[config.mk]
export PLATFORM = asap7
export DESIGN_NAME = serial_adder
export DESIGN_NICKNAME = d
export VERILOG_FILES = /design/src/rtl/serial_adder.sv
export SDC_FILE = /design/constraint.sdc
export NUM_CORES = 1
export LEC_CHECK = 0
export BUFFER_PORTS_ARGS = -buffer_cell BUFx2_ASAP7_75t_R
export CAP_MARGIN = 25
export CORE_UTILIZATION = 29
export CORNER = WC
export CTS_BUF_LIST = BUFx16f_ASAP7_75t_R
export CTS_CLUSTER_DIAMETER = 8
export DETAILED_ROUTE_END_ITERATION = 8
export HOLD_SLACK_MARGIN = 5.0
export PLACE_DENSITY = 0.55
export SLEW_MARGIN = 20
export SYNTH_ARGS = -nofsm -noshare
export SYNTH_HDL_FRONTEND = slang
export SYNTH_SLANG_ARGS = --single-unit
[constraint.sdc]
# times in ps, capacitances in fF
create_clock -name clk -period 475 [get_ports clk]
set_clock_uncertainty 10 [all_clocks]
set_input_delay 47.5 -clock clk [delete_from_list [all_inputs] [get_ports clk]]
set_output_delay 47.5 -clock clk [all_outputs]
set_load 10 [all_outputs]
[src/rtl/serial_adder.sv]
// Bit-serial WIDTH-bit adder: one full-adder cell plus a carry flop, LSB first.
// Result and carry-out are registered and held until the next completion.

module full_adder (
  input  logic a,
  input  logic b,
  input  logic cin,
  output logic sum,
  output logic cout
);
  assign sum  = a ^ b ^ cin;
  assign cout = (a & b) | (cin & (a ^ b));
endmodule

module serial_adder #(
  parameter int WIDTH = 8
) (
  input  logic             clk,
  input  logic             rst,
  input  logic             start,
  input  logic [WIDTH-1:0] a,
  input  logic [WIDTH-1:0] b,
  input  logic             cin,
  output logic             busy,
  output logic             done,
  output logic [WIDTH-1:0] sum,
  output logic             cout
);
  localparam int CNT_W = (WIDTH > 1) ? $clog2(WIDTH) : 1;
  localparam logic [CNT_W-1:0] CNT_LAST = CNT_W'(WIDTH - 1);

  typedef enum logic [1:0] {
    IDLE = 2'd0,
    RUN  = 2'd1,
    DONE = 2'd2
  } state_t;

  state_t           state_q, state_d;
  logic [WIDTH-1:0] opa_q, opa_d;
  logic [WIDTH-1:0] opb_q, opb_d;
  logic [WIDTH-1:0] res_q, res_d;
  logic [WIDTH-1:0] res_shift;
  logic             carry_q, carry_d;
  logic [CNT_W-1:0] cnt_q, cnt_d;
  logic [WIDTH-1:0] sum_q, sum_d;
  logic             cout_q, cout_d;
  logic             busy_q, busy_d;
  logic             done_q, done_d;
  logic             fa_s, fa_c;

  full_adder u_fa (
    .a    (opa_q[0]),
    .b    (opb_q[0]),
    .cin  (carry_q),
    .sum  (fa_s),
    .cout (fa_c)
  );

  // Next-state logic: one operand bit pair is consumed per RUN cycle.
  always_comb begin
    state_d   = state_q;
    opa_d     = opa_q;
    opb_d     = opb_q;
    res_d     = res_q;
    carry_d   = carry_q;
    cnt_d     = cnt_q;
    sum_d     = sum_q;
    cout_d    = cout_q;
    busy_d    = busy_q;
    done_d    = 1'b0;
    // Written this way so WIDTH=1 needs no special-cased slice.
    res_shift            = res_q >> 1'b1;
    res_shift[WIDTH-1]   = fa_s;
    case (state_q)
      IDLE: begin
        if (start) begin
          state_d = RUN;
          opa_d   = a;
          opb_d   = b;
          carry_d = cin;
          res_d   = '0;
          cnt_d   = '0;
          busy_d  = 1'b1;
        end else begin
          busy_d  = 1'b0;
        end
      end
      RUN: begin
        opa_d   = opa_q >> 1'b1;
        opb_d   = opb_q >> 1'b1;
        res_d   = res_shift;
        carry_d = fa_c;
        busy_d  = 1'b1;
        if (cnt_q == CNT_LAST) begin
          state_d = DONE;
          sum_d   = res_shift;
          cout_d  = fa_c;
          done_d  = 1'b1;
        end else begin
          cnt_d   = cnt_q + CNT_W'(1);
        end
      end
      DONE: begin
        state_d = IDLE;
        busy_d  = 1'b0;
      end
      default: begin
        state_d = IDLE;
        busy_d  = 1'b0;
      end
    endcase
  end

  // State and output registers with synchronous reset.
  always_ff @(posedge clk) begin
    if (rst) begin
      state_q <= IDLE;
      opa_q   <= '0;
      opb_q   <= '0;
      res_q   <= '0;
      carry_q <= 1'b0;
      cnt_q   <= '0;
      sum_q   <= '0;
      cout_q  <= 1'b0;
      busy_q  <= 1'b0;
      done_q  <= 1'b0;
    end else begin
      state_q <= state_d;
      opa_q   <= opa_d;
      opb_q   <= opb_d;
      res_q   <= res_d;
      carry_q <= carry_d;
      cnt_q   <= cnt_d;
      sum_q   <= sum_d;
      cout_q  <= cout_d;
      busy_q  <= busy_d;
      done_q  <= done_d;
    end
  end

  assign busy = busy_q;
  assign done = done_q;
  assign sum  = sum_q;
  assign cout = cout_q;

endmodule

# After elaboration in Yosys (flattened, before gate mapping)
# Cells that the tools add are included.
dict set report word_totals {
  regBits 41
  out_inout_bits 11
}
dict set report op_classes {
  n_eq_ne 5
  reduce_logical 7
  bitwise 6
  n_mux 17
  add_sub_neg 1
}
# cell n
set op_table {}
lappend op_table {{case mux 8 bit (2 select lines)} 3}
lappend op_table {{2-to-1 mux 8 bit} 3}
lappend op_table {{2-to-1 mux 3 bit} 2}
lappend op_table {{!= test 2 bit, second input constant} 3}
lappend op_table {{case mux 3 bit (2 select lines)} 1}
lappend op_table {{AND reduction 2 bit} 3}
lappend op_table {{2-to-1 mux 2 bit} 2}
lappend op_table {{case mux 1 bit (2 select lines)} 2}
lappend op_table {{case mux 2 bit (2 select lines)} 1}
lappend op_table {{adder 3 x 1 -> 3 bit, second input constant} 1}
lappend op_table {{== test 3 bit, second input constant} 1}
lappend op_table {{2-to-1 mux 1 bit} 3}
lappend op_table {{AND reduction 3 bit} 1}
lappend op_table {{AND 1 bit} 2}
lappend op_table {{== test 2 x 1 -> 1 bit, second input constant} 1}
lappend op_table {{logical NOT 2 bit} 1}
lappend op_table {{nonzero test 2 bit} 1}
lappend op_table {{OR reduction 2 bit} 1}
lappend op_table {{bitwise XOR 1 bit} 2}
lappend op_table {{inverter 1 bit} 1}
lappend op_table {{OR 1 bit} 1}

# Logic depth before layout (Yosys ltp)
# Gate-level depths: netlist of run 1.
dict set report logic_depth {
  ltp_word 4
  mapped_depth 6
  mapped_depth_nobuf 6
}

# Hierarchy
# A second synthesis of run 1 with hierarchy kept.
dict set report hier_totals {
  cells_unflattened 211
  area_unflattened_um2 28.212
}
# mod cells_each instances area_each_um2 seq_area_each_um2
set by_module_without_submodules {}
lappend by_module_without_submodules {serial_adder 208 1 27.862 11.664}
lappend by_module_without_submodules {full_adder 3 1 0.350 0.000}

# Least setup slack after synthesis of run 1
# No wires, ideal clock.
dict set report synth_timing {
  path_kind {reg2reg}
  start {reg cnt_q[0]}
  end {reg sum_q[1], in the netlist sum[1]}
  arrival_ps 308.9
  slack_ps 129.2
  t_required_ps 438.2
  path_stages_with_launch 7
  setup_ps 26.8
  period_less_slack_ps 345.8
  path_cell_list {DFFHQNx1 -> NOR2x2 -> AND4x2 -> BUFx6f -> OR2x2 -> OA211x2 -> BUFx6f}
}
dict set report synth_between {
  elab_chain_cells 2
}
# element line
set synth_lines {}
lappend synth_lines {{from (decl)} 44} ;# logic [CNT_W-1:0] cnt_q, cnt_d;
lappend synth_lines {{from (signal assigned)} 133} ;# cnt_q <= cnt_d;
lappend synth_lines {{== test 3 bit} 94} ;# if (cnt_q == CNT_LAST) begin
lappend synth_lines {{AND reduction 2 bit (no line)} n/a}
lappend synth_lines {{to (signal assigned)} 134} ;# sum_q <= sum_d;
lappend synth_lines {{to (decl)} 45} ;# logic [WIDTH-1:0] sum_q, sum_d;
# Every way passes these cells.
# A chain may end at the register's enable or synchronous reset.

# Worst setup path after layout of run 1
dict set report layout_timing {
  start {reg state_q[0]}
  end {reg res_q[7]}
}
dict set report layout_between {
  elab_chain_cells 3
  word_cells_on_any_way 6
}
# element line
set layout_lines {}
lappend layout_lines {{from (decl)} 38} ;# state_t state_q, state_d;
lappend layout_lines {{from (signal assigned)} 128} ;# state_q <= state_d;
lappend layout_lines {{== test 2 x 1 -> 1 bit / logical NOT 2 bit (equally long branches)} 74} ;# case (state_q)
lappend layout_lines {{nonzero test 2 bit (no line) / != test 2 bit (equally long branches)} n/a}
lappend layout_lines {{AND reduction 2 bit (no line)} n/a}
lappend layout_lines {{to (signal assigned)} 131} ;# res_q <= res_d;
lappend layout_lines {{to (decl)} 41} ;# logic [WIDTH-1:0] res_q, res_d;
# Several ways; a longest one is shown, not always the timed one.

==> flow_summary.yaml, run 1 <==
place:
  port-buffer-count: 30
  place_inst: 293
  hpwl_um: 335
  place.gp.congestion: 0.506
layout:
  syn_to_final_growth_pct: 15.2
  drive_gt1_frac: 0.389
  mostFrequentLayoutCell: "INVx1"
  mostFrequentLayoutCells: "INVx1, DFFHQNx1, BUFx2, OA211x2, AND2x2"
  diodes: 0
  nets: 249
  finalNonFillerCells: 301
synthesis:
  async_reset_ff_frac: 0
  synthCells: 212
  netlist_area_um2: 28.2
  syn-num-nets: 233
  synth-seq-area-share: 0.414
  synth_cell_types: 29
  avgSynthCellArea_um2: 0.133
  ys_ff_latch: 40
  yosysWarnings: 1
  ys.flop_type: "DFFHQNx1"
critical_path:
  crit_required_ps: 500
  crit_type: "register to register"
  crit_slowest_cell: "DFFHQNx1"
  crit_path_start_kind: "register"
  crit_chain: "INVx3 -> OAI21x1 -> BUFx5 -> AO32x1 -> AND2x2"
  slowest_delay_ps: 88
  end_kind: "register"
  critical_path.max_fanout: 22
  crit_family: "buffers and inverters"
  worstPathArrival_ps: 386
  crit_buf_inv: 2
sta:
  relSlewSlack: 0.329
  slew_violations: 0
  fin_crit_ps: 360
  tightest_slew_ps: 215
  fin_crit_sh: 0.758
  tns_ps: 0
  setup_viol: 0
  fin_hold_ws_ps: 28.5
  rsz0062_at_grt: "no"
  final_hold_viol_count: 0
  fmax_ghz: 2.78
clock_network:
  clock_sinks: 40
  cts_made_buffers: 5
  insertion_delay_ps: 55
  ctsResizeCount: 0
  hold_buffers: 0
  postCtsSetupRepairBufs: 0
  clockBufferDepth: 2
  cts-root-buf: "BUFx16f"
  cts_tree: "built"
  htree_levels: 2
  path_clk_slew_ps: 16
die:
  die_w_um: 11.9
  fp.dieH_um: 11.9
  die_area_um2: 141
  ios: 31
  design.core.area_um2: 95.5
  start_util: 0.295
  num_rows: 36
drt:
  ant_nets: 0
  drt_iter0_drc: 34
  vias_per_cell: 5.73
  top_layer_used: "M5"
  route.m4.wl_um: 40
  vias: 1725
  wl_m2_um: 216
  drc: 0
  avgRoutedWirePerCell_um: 1.59
  m3WireLength_um: 209
  routed_wl_um: 479
  firstDrtPassIters: 3
global_routing:
  grt_overflow: 0
  grt_pass1_vias: 1621
  grt_pass1_wl_um: 764
  grt_usage: 0.0431
  grt_max_degree: 26
pwr:
  power_per_cell_area_nw_per_um2: 6840
  power_uw: 222
  leakage_uw: 0.397
  peakVddDrop_mv: 2.52
run:
  maxCapViolCount: 0
min_path:
  hp-class: "primary input to register"
run_status:
  status: "complete, no violations"
[per-layer routing]
layer  track usage  vias up
M1               -      731
M2           0.104      901
M3          0.0745       78
M4          0.0218       15
M5          0.0133        0
M6               0        0
M7               0        -
[final timing paths]
path | slack, ps | cells after the start | from | end
worst max-delay path | 115 | 5 | state_q[0]$_SDFFE_PP0P_ | res_q[7]$_SDFFE_PP0P_
worst min-delay path | 29 | 3 | b[4] | opb_q[4]$_SDFFE_PP0P_
worst max register to register | 115 | 5 | state_q[0]$_SDFFE_PP0P_ | res_q[7]$_SDFFE_PP0P_
worst min register to register | 79 | 1 | opb_q[5]$_SDFFE_PP0P_ | opb_q[5]$_SDFFE_PP0P_
[Yosys cell counts, types with 2 or more instances]
library cell / number / area (µm²)
AND3x1: 9 / 0.787
AND2x2: 13 / 1.14
DFFHQNx1: 40 / 11.7
OAI21x1: 2 / 0.233
AOI21x1: 3 / 0.350
OA21x2: 6 / 0.612
AO221x1: 4 / 0.583
BUFx3: 3 / 0.262
AO22x1: 2 / 0.262
AO32x1: 7 / 0.816
OR3x1: 2 / 0.175
BUFx2: 11 / 0.802
AOI221x1: 10 / 2.04
OA211x2: 13 / 1.52
AO21x1: 8 / 0.700
OAI22x1: 4 / 0.583
BUFx6f: 10 / 1.46
OR2x2: 8 / 0.700
NAND2x1: 7 / 0.612
INVx1: 41 / 1.79
[power breakdown]
group,switching [µW],internal [µW],total [µW]
clock,33.1,79.5,113
combinational,12.1,10.1,22.5
sequential,2.51,84.3,86.9
[worst min-delay path: stages]
cell	delay, ps
BUFx2	24
NAND2x1	18
AOI221x1	22
[registers in the layout, indices dropped and copies added, names as in the netlist]
register  flops
state_q       2
opb_q         8
opa_q         8
res_q         7
cout          1
cnt_q         3
sum           8
carry_q       1
busy          1
done          1
[logic make-up after synthesis]
logic type | synth area share
buffers and inverters | 0.162
AO/OA/AOI/OAI | 0.273
AND/OR/NAND/NOR | 0.143
flip-flops | 0.414
adder cells (fa/ha/maj) | 0.00725
[area by class of cell]
type | count | area, µm²
sequential | 40 | 11.7
tap | 72 | 2.10
multi-input combinational | 104 | 11.9
inverter | 43 | 1.92
clock inverter | 1 | 0.0583
fill | 460 | 63.1
timing repair buffer | 34 | 2.52
clock buffer | 7 | 2.25
[per-stage QoR]
step	cell area, µm²	util	setup slack, ps
2_1_floorplan	28.2	-	129
3_3_place_gp	30.2	0.316	116
3_5_place_dp	30.2	0.316	114
4_1_cts	32.5	0.340	115
5_1_grt	32.5	0.340	99.3
6_report	32.5	0.340	115
Power figures use the tool's default switching activity.
==> run 2, diff against run 1 <==
Clock period 475 ps to 340 ps, I/O delays scaled along.
==> run 2 against run 1 <==
Sequential share of layout area fell by 0.48 points. Setup slack got worse by 100 ps. Fmax up 11%. Critical endpoint is now res_q[6]$_SDFFE_PP0P_. Highest routed layer unchanged.
==> flow_summary.yaml, run 2 (same netlist as run 1, synthesis figures left out) <==
layout:
  mostFrequentLayoutCell: "INVx1"
  nets: 260
  final_area_um2: 32.9
  syn_to_final_growth_pct: 16.8
  n_fill_cell: 463
  postLayoutCoreUtil: 0.344
  drive_gt1_frac: 0.417
  mostFrequentLayoutCells: "INVx1, DFFHQNx1, BUFx2, OA211x2, AND2x2"
  diodes: 0
die:
  die_area_um2: 141
  die_w_um: 11.9
  num_rows: 36
  fp.dieH_um: 11.9
  ios: 31
  design.core.area_um2: 95.5
  start_util: 0.295
clock_network:
  insertion_delay_ps: 55
  cts_made_buffers: 5
  htree_levels: 2
  postCtsSetupRepairBufs: 0
  cts-root-buf: "BUFx16f"
  path_clk_slew_ps: 15
  cts_tree: "built"
  clock_sinks: 40
  clockBufferDepth: 2
sta:
  relSlewSlack: 0.647
  rsz0062_at_grt: "no"
  final.setup.worst_slack_ps: 14.3
  fin_crit_ps: 326
  tightest_slew_ps: 113
  slew_violations: 0
  fmax_ghz: 3.07
  fin_crit_sh: 0.958
  setup_viol: 0
  final_hold_viol_count: 0
critical_path:
  crit_required_ps: 365
  crit_chain: "INVx3 -> BUFx2 -> OAI21x1 -> BUFx6f -> AO32x1 -> AND2x2"
  rr_worst_depth: 6
  worstPathArrival_ps: 351
  slowest_delay_ps: 87
  rr_startpoint: "state_q[0]$_SDFFE_PP0P_"
  crit_path_start_kind: "register"
  critical_path.max_fanout: 25
  crit_buf_inv: 3
  r2r_slack_ps: 14
  crit_slowest_cell: "DFFHQNx1"
  end_kind: "register"
  timing.rr.end: "res_q[6]$_SDFFE_PP0P_"
  crit_type: "register to register"
  crit_family: "buffers and inverters"
min_path:
  min_from: "b[3]"
  hold_depth: 3
  whs_endpoint: "opb_q[3]$_SDFFE_PP0P_"
  hp-class: "primary input to register"
drt:
  drc: 0
  routed_wl_um: 471
  wl_m2_um: 213
  ant_nets: 0
  avgRoutedWirePerCell_um: 1.51
  drt_iter0_drc: 55
  route.m4.wl_um: 37
  firstDrtPassIters: 2
  vias_per_cell: 5.45
  m3WireLength_um: 205
  vias: 1699
global_routing:
  grt_pass1_wl_um: 772
  grt_overflow: 0
  grt_max_degree: 26
  grt_usage: 0.0432
  grt_pass1_vias: 1685
pwr:
  power_per_cell_area_nw_per_um2: 8500
  peakVddDrop_mv: 2.67
  leakage_uw: 0.404
place:
  port-buffer-count: 30
  place.gp.congestion: 0.528
  hpwl_um: 345
  dpl_cell_area_um2: 31.0
  place_ws_ps: 9.66
run:
  maxCapViolCount: 0
run_status:
  status: "complete, no violations"
==> run 2: timing repair <==
action                                  4_1_cts  5_1_grt
hold buffers                                  1        0
endpoints found under the setup margin        0        1
gates resized for setup                       0        1
hold endpoints to repair                      1        0
==> run 2: final cells by class <==
class,instances,area [µm²],share of cell area
sequential,40,11.7,0.355
timing repair buffer,45,3.47,0.105
clock inverter,3,0.190,0.00576
multi-input combinational,104,11.9,0.363
inverter,43,1.92,0.0585
tap,72,2.10,0.0638
clock buffer,5,1.60,0.0488
==> run 2: through the flow <==
step	hold slack, ps	instances	setup TNS (ps)	total power, µW
after CTS	12.4	312	0	282
after global placement	61.4	303	0	157
final	13.2	312	0	280
after detailed placement	62.3	303	0	158
after global routing	11.8	312	0	288
after floorplan	20.5	212	-45.8	150
==> run 2: how the worst max path moves through the flow <==
| stage | slack [ps] | from | cells after the start | endpoint |
|---|---|---|---|---|
| 5_1_grt | 2 | state_q[0]$_SDFFE_PP0P_ | 6 | res_q[4]$_SDFFE_PP0P_ |
| 6_report | 14 | state_q[0]$_SDFFE_PP0P_ | 6 | res_q[6]$_SDFFE_PP0P_ |
| 3_5_place_dp | 10 | cnt_q[0]$_SDFFE_PP0P_ | 4 | sum[0]$_SDFFE_PP0P_ |
| 4_1_cts | 9 | state_q[1]$_SDFFE_PP0P_ | 4 | sum[7]$_SDFFE_PP0P_ |
| 2_1_floorplan | -6 | cnt_q[0]$_SDFFE_PP0P_ | 6 | sum[1]$_SDFFE_PP0P_ |
| 3_3_place_gp | 11 | cnt_q[0]$_SDFFE_PP0P_ | 4 | sum[0]$_SDFFE_PP0P_ |
==> run 2: worst reg2reg max path, stage delays in order, from the launching register on <==
cell and delay (ps):
DFFHQNx1 87, INVx3 19, BUFx2 39, OAI21x1 24, BUFx6f 48, AO32x1 49, AND2x2 30
==> run 2: power breakdown <==
group / leakage, µW / switching (µW) / internal [µW]
clock: 0.0378 / 43.6 / 81.3
combinational: 0.259 / 17.6 / 15.8
sequential: 0.107 / 3.18 / 118
==> run 2: layer usage <==
| metal | vias up | part of all wire | track usage |
|---|---|---|---|
| M1 | 753 | - | - |
| M5 | 0 | 0.030 | 0.0120 |
| M3 | 68 | 0.44 | 0.0774 |
| M4 | 12 | 0.079 | 0.0224 |
| M7 | - | 0 | 0 |
| M2 | 866 | 0.45 | 0.101 |
| M6 | 0 | 0 | 0 |
